[config.mk]
export PLATFORM = ihp-sg13g2
export DESIGN_NAME = jk_excitation_driver
export DESIGN_NICKNAME = d
export VERILOG_FILES = /design/src/rtl/jk_excitation_driver.sv
export SDC_FILE = /design/constraint.sdc
export NUM_CORES = 1
export LEC_CHECK = 0
export ABC_AREA = 0
export BUFFER_PORTS_ARGS = -buffer_cell sg13g2_buf_2
export CAP_MARGIN = 40
export CORE_MARGIN = 20
export CORE_UTILIZATION = 45
export CTS_BUF_LIST = sg13g2_buf_8
export DETAILED_ROUTE_END_ITERATION = 8
export PLACE_DENSITY = 0.75
export SLEW_MARGIN = 40
export SYNTH_ARGS = -nofsm -noshare
export SYNTH_HDL_FRONTEND = slang
export SYNTH_SLANG_ARGS = --single-unit
[constraint.sdc]
create_clock -name clk -period 2.41 [get_ports clk]
set_input_delay 0 -clock clk [delete_from_list [all_inputs] [get_ports clk]]
set_output_delay 0 -clock clk [all_outputs]
set_load 0.01 [all_outputs]
[src/rtl/jk_excitation_driver.sv]
// Drives J/K of an external JK flip-flop so its Q follows a loaded target pattern (LSB first),
// checking each resulting Q against the target and counting mismatches.
module jk_excitation_driver #(
    parameter int LEN    = 8,
    parameter bit DC_VAL = 1'b0
) (
    input  logic                    clk,
    input  logic                    rst,
    input  logic                    load,
    input  logic [LEN-1:0]          pattern,
    input  logic                    loop,
    input  logic                    abort,
    input  logic                    Q_fb,
    output logic                    J,
    output logic                    K,
    output logic                    ready,
    output logic                    busy,
    output logic                    done,
    output logic                    err,
    output logic [7:0]              err_count,
    output logic [$clog2(LEN)-1:0]  step
);

    localparam int SW = $clog2(LEN);
    localparam logic [SW-1:0] LAST = SW'(LEN - 1);

    typedef enum logic [1:0] {
        IDLE,
        RUN,
        DRAIN
    } state_t;

    state_t          state_q;
    logic [LEN-1:0]  pat_q;
    logic [SW-1:0]   step_q;
    logic            exp_q;
    logic            chkValid_q;
    logic            err_q;
    logic [7:0]      errCount_q;
    logic            done_q;

    logic            curTarget;
    logic            mismatch;
    logic [7:0]      errCount_d;

    // Excitation table: hold when the target equals Q, otherwise set or reset.
    always_comb begin
        J         = 1'b0;
        K         = 1'b0;
        curTarget = pat_q[step_q];
        if (state_q == RUN) begin
            case ({Q_fb, curTarget})
                2'b00:   begin J = 1'b0;   K = DC_VAL; end
                2'b01:   begin J = 1'b1;   K = DC_VAL; end
                2'b10:   begin J = DC_VAL; K = 1'b1;   end
                default: begin J = DC_VAL; K = 1'b0;   end
            endcase
        end
    end

    // Q_fb seen here reflects the flip-flop update from the previous edge.
    always_comb begin
        mismatch   = chkValid_q && (Q_fb != exp_q);
        errCount_d = errCount_q;
        if (mismatch && (errCount_q != 8'hFF)) begin
            errCount_d = errCount_q + 8'd1;
        end
    end

    always_ff @(posedge clk or posedge rst) begin
        if (rst) begin
            state_q    <= IDLE;
            pat_q      <= '0;
            step_q     <= '0;
            exp_q      <= 1'b0;
            chkValid_q <= 1'b0;
            err_q      <= 1'b0;
            errCount_q <= 8'd0;
            done_q     <= 1'b0;
        end else begin
            done_q <= 1'b0;
            if (mismatch) begin
                err_q      <= 1'b1;
                errCount_q <= errCount_d;
            end
            case (state_q)
                IDLE: begin
                    if (load) begin
                        pat_q      <= pattern;
                        step_q     <= '0;
                        err_q      <= 1'b0;
                        errCount_q <= 8'd0;
                        chkValid_q <= 1'b0;
                        state_q    <= RUN;
                    end
                end
                RUN: begin
                    exp_q      <= curTarget;
                    chkValid_q <= 1'b1;
                    // Abort outranks the loop wrap.
                    if (abort) begin
                        state_q <= DRAIN;
                    end else if (step_q == LAST) begin
                        if (loop) begin
                            step_q <= '0;
                        end else begin
                            state_q <= DRAIN;
                        end
                    end else begin
                        step_q <= step_q + 1'b1;
                    end
                end
                DRAIN: begin
                    chkValid_q <= 1'b0;
                    done_q     <= 1'b1;
                    state_q    <= IDLE;
                end
                default: begin
                    state_q <= IDLE;
                end
            endcase
        end
    end

    assign ready     = (state_q == IDLE);
    assign busy      = (state_q == RUN) || (state_q == DRAIN);
    assign done      = done_q;
    assign err       = err_q;
    assign err_count = errCount_q;
    assign step      = step_q;

endmodule

==> results of run 1 <==
==> cells in the mapped netlist <==
library cell | instances | area, um2
nand3b_1 | 2 | 25.4
a22oi_1 | 1 | 10.8
nor3_1 | 5 | 45.4
o21ai_1 | 3 | 27.2
nand2_1 | 5 | 36.3
xor2_1 | 1 | 14.5
inv_1 | 8 | 43.5
buf_1 | 1 | 7.26
a21oi_1 | 14 | 127
nand3_1 | 4 | 36.3
and2_2 | 1 | 10.9
nor2_2 | 2 | 21.8
buf_2 | 1 | 9.07
buf_8 | 1 | 23.6
mux2_1 | 9 | 163
and3_1 | 3 | 38.1
dfrbpq_1 | 25 | 1220
nor2b_1 | 6 | 54.4
or2_1 | 1 | 9.07
nand2b_1 | 4 | 36.3
and4_1 | 2 | 29.0
mux4_1 | 1 | 38.1
nand4_1 | 1 | 10.9
nor2_1 | 9 | 65.3
and2_1 | 4 | 36.3
a21o_1 | 1 | 12.7
a221oi_1 | 5 | 72.6
==> cells by family (layout without fill, tap and decap cells) <==
| kind of cell | Yosys count | after routing | synth area share |
|---|---|---|---|
| buffers and inverters | 11 | 51 | 0.0374 |
| AO/OA/AOI/OAI | 24 | 24 | 0.112 |
| XOR/XNOR | 1 | 1 | 0.00651 |
| AND/OR/NAND/NOR | 49 | 49 | 0.204 |
| multiplexers | 10 | 10 | 0.0903 |
| flip-flops | 25 | 25 | 0.549 |
==> metal layers <==
| metal | part of all wire | up-vias | global-route usage | routed length (um) |
|---|---|---|---|---|
| Metal1 | - | 522 | - | - |
| Metal2 | 0.53 | 433 | 0.115 | 2130 |
| Metal3 | 0.46 | 4 | 0.0803 | 1840 |
| Metal4 | 0.0075 | 0 | 0 | 30 |
| Metal5 | 0 | - | 0 | 0 |
==> per-stage QoR <==
step           hold WS, ns  cells  utilization
2_1_floorplan       0.0393    120            -
6_report            0.0483    160        0.585
3_5_place_dp         0.192    152        0.555
5_1_grt             0.0415    160        0.585
4_1_cts             0.0417    160        0.585
3_3_place_gp         0.188    152        0.555
==> worst paths after layout <==
kind | slack (ns) | startpoint | cells after the start | endpoint
setup reg to reg | 1.31 | state_q[1]$_DFFE_PP0P_ | 4 | pat_q[0]$_DFFE_PP0P_
setup / recovery | 1.27 | step[0]$_DFFE_PP0P_ | 6 | K
min in group asynchronous | 0.11 | rst | 2 | err_count[5]$_DFF_PP0_
hold / removal | 0.05 | pattern[3] | 2 | pat_q[3]$_DFFE_PP0P_
max in group asynchronous | 1.74 | rst | 4 | done$_DFF_PP0_
hold reg to reg | 0.28 | err$_DFF_PP0_ | 2 | err$_DFF_PP0_
==> state kept, by name (all words and copies together) (netlist names) <==
name,count
chkValid_q,1
done,1
err,1
err_count,8
exp_q,1
pat_q,8
state_q,2
step,3
==> power by group through the flow <==
stage	Combinational, uW	Sequential, uW	Clock [uW]
6_report	290	805	255
3_3_place_gp	290	805	0
4_1_cts	297	807	263
5_1_grt	325	818	278
3_5_place_dp	295	812	0
2_1_floorplan	193	799	0
==> final cells by class <==
| class | instances | area, um2 |
|---|---|---|
| repair buffers | 35 | 308 |
| multi-input cells | 84 | 922 |
| inverters | 8 | 43.5 |
| clock buffers | 5 | 118 |
| fillers | 240 | 1870 |
| clock inverters | 3 | 16.3 |
| flip-flops and latches | 25 | 1220 |
==> results.yml, run 1 <==
outcome:
  status: "finished clean"
yosys:
  yosys_warnings: 1
  synthCells: 120
  syn_avg_cell_area_um2: 18.6
  synth_nets: 134
  ys_ff_latch: 25
  synth.distinct_cells: 27
  yosysSeqAreaShare: 0.549
  syn_area_um2: 2230
clocking:
  htree_levels: 2
  cts-resized-gates: 0
  clk_latency_ns: 0.14
  root_buffer: "buf_8"
  cts.reportedPaths.clkPinSlew_ns: 0.03
  cts_setup_buffers: 0
  cts_tree: "built"
  cts_made_buffers: 5
  clockBufferDepth: 2
  cts.sinks: 25
  ctsHoldBuffers: 0
route:
  first_pass_iters: 3
  viasPerCell: 5.99
  drt_iter0_markers: 42
  num_vias: 959
  drc_errors: 0
  wl_per_cell_um: 25.0
  drtAntennaViolNets: 0
  routed_wl_um: 4000
die:
  io_pins: 31
  dieWidth_um: 110
  dieArea_um2: 12200
  floorplan.initialDensity: 0.495
  dieHeight_um: 110
  fp-row-count: 17
  n_tap_cell: 0
  core_um2: 4500
power_and_ir_drop:
  p_clk_frac: 0.189
  switching_share: 0.226
  p_total_uw: 1350
  powerDensity_nw_per_um2: 512
  peakVddDrop_mv: 3.74
  p_seq_frac: 0.596
  total_leakage_power_uw: 0.132
  p_int_uw: 1040
  netSwitchingPower_uw: 305
  combinationalPowerShare: 0.215
global_route:
  grt_max_degree: 9
  grt_pass1_vias: 1004
  gr-usage-all-layers: 0.0478
  antenna_found_initial: 0
  grt-ovfl-total: 0
  grt_pass1_wl_um: 6430
setup_path:
  crit_slowest_cell: "dfrbpq_1"
  critPathRequiredTime_ns: 2.41
  slowest_delay_ns: 0.24
  start_kind: "flop"
  critPathKind: "flop to output port"
  end_kind: "output port"
  crit_buf_inv: 2
  critPathTopFamily: "buffers and inverters"
  worstPathCellList: "buf_1, nor2b_1, a21oi_1, mux4_1, and3_1, buf_2"
  cp_max_fo: 8
  crit_arrival_ns: 1.14
sta:
  period_share: 0.473
  grt_setup_unrepaired: "false"
  maxSlewViolCount: 0
  period_needed_ns: 1.14
  tns_ns: 0
  worst_slew_pin_slew_ns: 0.257
  setup_violations: 0
  timing.final.ws_setup_ns: 1.27
  slew-limit-headroom: 0.898
  hold_viol: 0
  drv_fanout: 0
  clock.fmax_mhz: 876
  fin_worst_skew_ns: 0.00128
placed_design:
  io_buffers: 30
  place_area_um2: 2500
  gp_congestion: 0.513
  detailed_place_hpwl_um: 3110
  pre_cts_ws_ns: 1.29
final_layout:
  final_area_um2: 2630
  num_antenna_cells: 0
  finalNetCount: 173
  final_cell_mix: "30 x buf_2, 25 x dfrbpq_1, 14 x a21oi_1, 11 x inv_1"
  syn2layout_area_growth_pct: 18.1
  drive_gt1_frac: 0.238
  layout_commonest_cell: "buf_2"
job:
  cap_viol_max_count: 0
hold_path:
  hold_class: "input pin to flop"
Note: power is estimated with default switching activity, not from simulation.
==> run 2, diff against run 1 <==
- ABC_AREA: 0 -> 1
- PLACE_DENSITY: 0.75 -> 0.76
- clock period: 2.41 -> 1.15 ns (I/O delays scaled with it)
==> run 2 against run 1 <==
- first-iteration DRC count shrank 29%
- via count grew 2.1%
- non-clock buffer count grew 2
- register-to-register slack lost 1.1 ns
- sequential share of layout area shrank 0.28 points
- final cell count grew 13%
- sequential cell count is the same
- critical path type unchanged
- critical endpoint is now J
- largest power group unchanged
==> results.yml, run 2 <==
outcome:
  status: "finished clean"
power_and_ir_drop:
  p_int_uw: 2310
  p_clk_frac: 0.172
  combinationalPowerShare: 0.263
  switching_share: 0.259
  netSwitchingPower_uw: 810
  p_seq_frac: 0.565
  powerDensity_nw_per_um2: 1180
  total_leakage_power_uw: 0.127
  peakVddDrop_mv: 8.09
yosys:
  yosys_warnings: 1
  ys_top_cells_by_count: "25 x dfrbpq_1, 19 x inv_1, 19 x nand2_1"
  synth_nets: 151
  synth.most_common_cell: "dfrbpq_1"
  yosys.area.top_type_share: 0.556
  synth_xor_area_frac: 0.00660
  synth.distinct_cells: 20
  synth-simple-area-share: 0.251
  synth_area_leader_cell: "dfrbpq_1"
  ys_ff_latch: 25
  ys_top_cells_by_area: "dfrbpq_1 56%, nand2_1 6.3%, a21oi_1 6.2%"
  syn_area_um2: 2200
  synth-compound-area-share: 0.0824
  synth-main-ff-cell: "dfrbpq_1"
  synthCells: 137
  synth_mux_area_frac: 0.0412
  syn_avg_cell_area_um2: 16.1
  synth_comb_area_leader: "simple AND/OR/NAND/NOR gates"
  yosysSeqAreaShare: 0.556
final_layout:
  finalNetCount: 194
  syn2layout_area_growth_pct: 20.5
  final_area_um2: 2650
  final_cell_mix: "30 x buf_2, 24 x dfrbpq_1, 22 x inv_1, 19 x nand2_1, 16 x nor2_1"
  multi_input_area_um2: 840
  fin_util: 0.593
  num_antenna_cells: 0
  fillers: 253
  layout_commonest_cell: "buf_2"
  drive_gt1_frac: 0.287
  regArea_um2: 1230
global_route:
  antenna_found_initial: 0
  grt_max_degree: 9
  grt_use_metal2: 0.136
  metal3_usage: 0.0709
  grt_pass1_wl_um: 6520
  top_usage_layer: "Metal2"
  grt_pass1_vias: 1010
  grt.metal4_usage: 0
  gr-usage-all-layers: 0.0496
  grt-ovfl-total: 0
die:
  floorplan.initialDensity: 0.492
  core_um2: 4470
  n_tap_cell: 0
  io_pins: 31
  fp-row-count: 17
  dieHeight_um: 110
  dieArea_um2: 12100
  dieWidth_um: 110
clocking:
  cts_tree: "built"
  htree_levels: 2
  root_buffer: "buf_8"
  cts_made_buffers: 5
  clockBufferDepth: 2
  cts.reportedPaths.clkPinSlew_ns: 0.03
  cts.sinks: 25
  clk_latency_ns: 0.14
  cts_setup_buffers: 0
setup_path:
  end_kind: "output port"
  critPathRequiredTime_ns: 1.15
  ff2ff_setup_slack_ns: 0.23
  cp_max_fo: 6
  critPathKind: "flop to output port"
  crit_arrival_ns: 1.01
  start_kind: "flop"
sta:
  maxSlewViolCount: 0
  grt_setup_unrepaired: "false"
  drv_fanout: 0
  clock.fmax_mhz: 993
  tns_ns: 0
  fin_worst_skew_ns: 0.00121
  hold_viol: 0
  period_share: 0.876
  setup_violations: 0
  timing.final.ws_setup_ns: 0.143
  worst_slew_pin_slew_ns: 0.236
  slew-limit-headroom: 0.906
  period_needed_ns: 1.01
placed_design:
  place_area_um2: 2520
  detailed_place_hpwl_um: 3180
  gp_congestion: 0.508
  io_buffers: 30
  pre_cts_ws_ns: 0.195
route:
  drtAntennaViolNets: 0
  wl_per_cell_um: 21.8
  num_vias: 979
  viasPerCell: 5.41
  drt_iter0_markers: 30
  drc_errors: 0
  routed_wl_um: 3950
  first_pass_iters: 4
job:
  cap_viol_max_count: 0
hold_path:
  hold_class: "input pin to flop"
[run 2: changes by cell type after synthesis, moves of 5 or more]
cell,delta
nor2_1,+7
nand2_1,+14
nand2_2,+7
a221oi_1,-5
inv_1,+11
[run 2: cells by family (layout without fill, tap and decap cells)]
group | count (synthesis) | count (layout)
AO/OA/AOI/OAI | 20 | 20
XOR/XNOR | 1 | 1
buffers and inverters | 22 | 66
flip-flops | 25 | 25
multiplexers | 5 | 5
AND/OR/NAND/NOR | 64 | 64
[run 2: worst max-delay path, stage by stage, from the launching register on]
cell and delay, ns:
dfrbpq_1 0.24, nand2_2 0.11, inv_1 0.08, a21oi_1 0.08
nand3_1 0.05, nand2_1 0.10, nor3_1 0.10, buf_2 0.11
[run 2: cell type report]
type,count,share of cell area
clock buffers,5,0.0445
clock inverters,3,0.00616
inverters,21,0.0458
multi-input cells,90,0.317
flip-flops and latches,25,0.462
repair buffers,37,0.124
[run 2: power by group through the flow]
stage	logic, uW	clock network (uW)	registers, uW
after floorplan	518	0	1760
after global placement	801	0	1760
after detailed placement	829	0	1770
after CTS	834	554	1760
after global routing	931	591	1790
final	822	538	1770
[run 2: timing repair]
item / CTS / global route
hold buffers: 0 / 0
setup endpoints to repair: 0 / 2
resized for setup: 0 / 1
[run 2: worst paths after layout]
check	from	end	cells past startpoint
min in group asynchronous	rst	err_count[4]$_DFF_PP0_	2
min reg2reg	pat_q[1]$_DFFE_PP0P_	pat_q[1]$_DFFE_PP0P_	2
min	pattern[1]	pat_q[1]$_DFFE_PP0P_	3
max reg2reg	err_count[4]$_DFF_PP0_	err_count[2]$_DFF_PP0_	8
max in group asynchronous	rst	pat_q[0]$_DFFE_PP0P_	3
max	step[1]$_DFFE_PP0P_	J	7
[run 2: metrics by stage]
stage / total power [uW] / hold slack [ns] / cells
floorplan: 2280 / 0.0393 / 137
global placement: 2570 / 0.181 / 173
detailed placement: 2600 / 0.180 / 173
CTS: 3150 / 0.0270 / 181
global route: 3320 / 0.0242 / 181
finish: 3130 / 0.0329 / 181
[run 2: per-layer routing]
metal / wire length [um] / part of all wire
Metal5: 0 / 0
Metal2: 2380 / 0.60
Metal3: 1540 / 0.39
Metal4: 39 / 0.0099
==> run 3, diff against run 2 <==
- CORE_UTILIZATION: 45 -> 55
- PLACE_DENSITY: 0.76 -> 0.89
==> run 3 against run 2 <==
- sequential power hardly changed
- wire length increased by 6.4%
- sequential cell count unchanged
- die area decreased by 12%
- worst setup slack better by 0.0028 ns
- register-to-register slack worse by 0.03 ns
- via count is 4.9% higher
- hold slack better by 0.011 ns
- utilization up 10 points
- power rose by 0.47%
- global-route usage grew 1.1 points
- critical endpoint unchanged
- largest cell class unchanged
- largest power group unchanged
- highest routed layer unchanged
==> results.yml, run 3 (synthesized netlist as in run 2, its figures left out) <==
route:
  wl_per_cell_um: 23.4
  drc_errors: 0
  drtAntennaViolNets: 0
  drt_iter0_markers: 48
  num_vias: 1027
  routed_wl_um: 4210
  viasPerCell: 5.71
  first_pass_iters: 4
global_route:
  grt_pass1_wl_um: 6790
  grt-ovfl-total: 0
  gr-usage-all-layers: 0.0609
  grt_max_degree: 9
  grt_pass1_vias: 996
  antenna_found_initial: 0
sta:
  grt_setup_unrepaired: "false"
  fin_worst_skew_ns: 0.00164
  setup_violations: 0
  period_needed_ns: 1.00
  worst_slew_pin_slew_ns: 0.224
  slew-limit-headroom: 0.910
  drv_fanout: 0
  maxSlewViolCount: 0
  holdWs_ns: 0.0434
  timing.final.ws_setup_ns: 0.145
  tns_ns: 0
  hold_viol: 0
  period_share: 0.874
  clock.fmax_mhz: 995
final_layout:
  layout_commonest_cell: "buf_2"
  final_area_um2: 2640
  final_cell_mix: "30 x buf_2, 24 x dfrbpq_1, 21 x inv_1, 19 x nand2_1, 16 x nor2_1"
  num_antenna_cells: 0
  drive_gt1_frac: 0.289
  fillers: 191
  finalNetCount: 193
  syn2layout_area_growth_pct: 20.0
clocking:
  cts.reportedPaths.clkPinSlew_ns: 0.03
  clockBufferDepth: 2
  cts-resized-gates: 0
  clk_latency_ns: 0.14
  cts.sinks: 25
  root_buffer: "buf_8"
  ctsHoldBuffers: 0
  cts_tree: "built"
  cts_made_buffers: 5
  cts_setup_buffers: 0
  htree_levels: 2
die:
  dieHeight_um: 103
  n_tap_cell: 0
  dieArea_um2: 10700
  fp-row-count: 16
  io_pins: 31
  dieWidth_um: 103
  floorplan.initialDensity: 0.579
  core_um2: 3800
placed_design:
  io_buffers: 30
  place_area_um2: 2500
  detailed_place_hpwl_um: 3470
  pre_cts_ws_ns: 0.193
  gp_congestion: 0.515
hold_path:
  hold_class: "input pin to flop"
  hold_depth: 3
setup_path:
  worst_r2r_path_depth: 4
  start_kind: "flop"
  critPathKind: "flop to output port"
  cp_max_fo: 6
  critPathRequiredTime_ns: 1.15
  crit_arrival_ns: 1.00
  end_kind: "output port"
outcome:
  status: "finished clean"
power_and_ir_drop:
  total_leakage_power_uw: 0.0865
  powerDensity_nw_per_um2: 1190
  peakVddDrop_mv: 15.2
job:
  cap_viol_max_count: 0
==> run 3: cell count changes in the layout (fill, tap and decap cells not counted), sizes merged <==
| cell | before | now |
|---|---|---|
| buf | 42 | 41 |
==> run 3: report_power, final <==
group          internal, uW  switching, uW  total (uW)
sequential             1620            154        1770
clock                   329            209         538
combinational           357            471         827
==> run 3: routing by layer <==
layer / global-route usage / up-vias / wire, um
Metal3: 0.0818 / 35 / 1620
Metal2: 0.175 / 450 / 2390
Metal5: 0 / - / 0
Metal1: - / 542 / -
Metal4: 0 / 0 / 197
==> run 3: final cells by class <==
cell class                      count  area (um2)  share of cell area
Sequential cell                    25        1230               0.465
Clock buffer                        5         118              0.0447
Multi-Input combinational cell     90         840               0.318
Inverter                           21         123              0.0467
Clock inverter                      3        16.3             0.00619
Timing Repair Buffer               36         316               0.120
==> run 3: stage by stage <==
stage	util	total power [uW]	std cells
2_1_floorplan	-	2280	137
3_3_place_gp	0.658	2540	172
3_5_place_dp	0.658	2620	172
4_1_cts	0.693	3160	180
5_1_grt	0.694	3330	180
6_report	0.694	3140	180
==> run 3: worst max-delay path, stage by stage, from the launching register on <==
cell and delay [ns]:
dfrbpq_1 0.24, nand2_2 0.11, inv_1 0.07, a21oi_1 0.07
nand3_1 0.04, nand2_1 0.11, nor3_1 0.10, buf_2 0.11
==> run 3: worst paths after layout <==
kind	to	startpoint	slack [ns]
worst max-delay path	J	step[1]$_DFFE_PP0P_	0.15
worst min-delay path	pat_q[4]$_DFFE_PP0P_	pattern[4]	0.04
worst max register to register	pat_q[7]$_DFFE_PP0P_	state_q[0]$_DFFE_PP0P_	0.20
worst min register to register	pat_q[4]$_DFFE_PP0P_	pat_q[4]$_DFFE_PP0P_	0.30
max in group asynchronous	err_count[0]$_DFF_PP0_	rst	0.72
min in group asynchronous	err_count[2]$_DFF_PP0_	rst	0.14
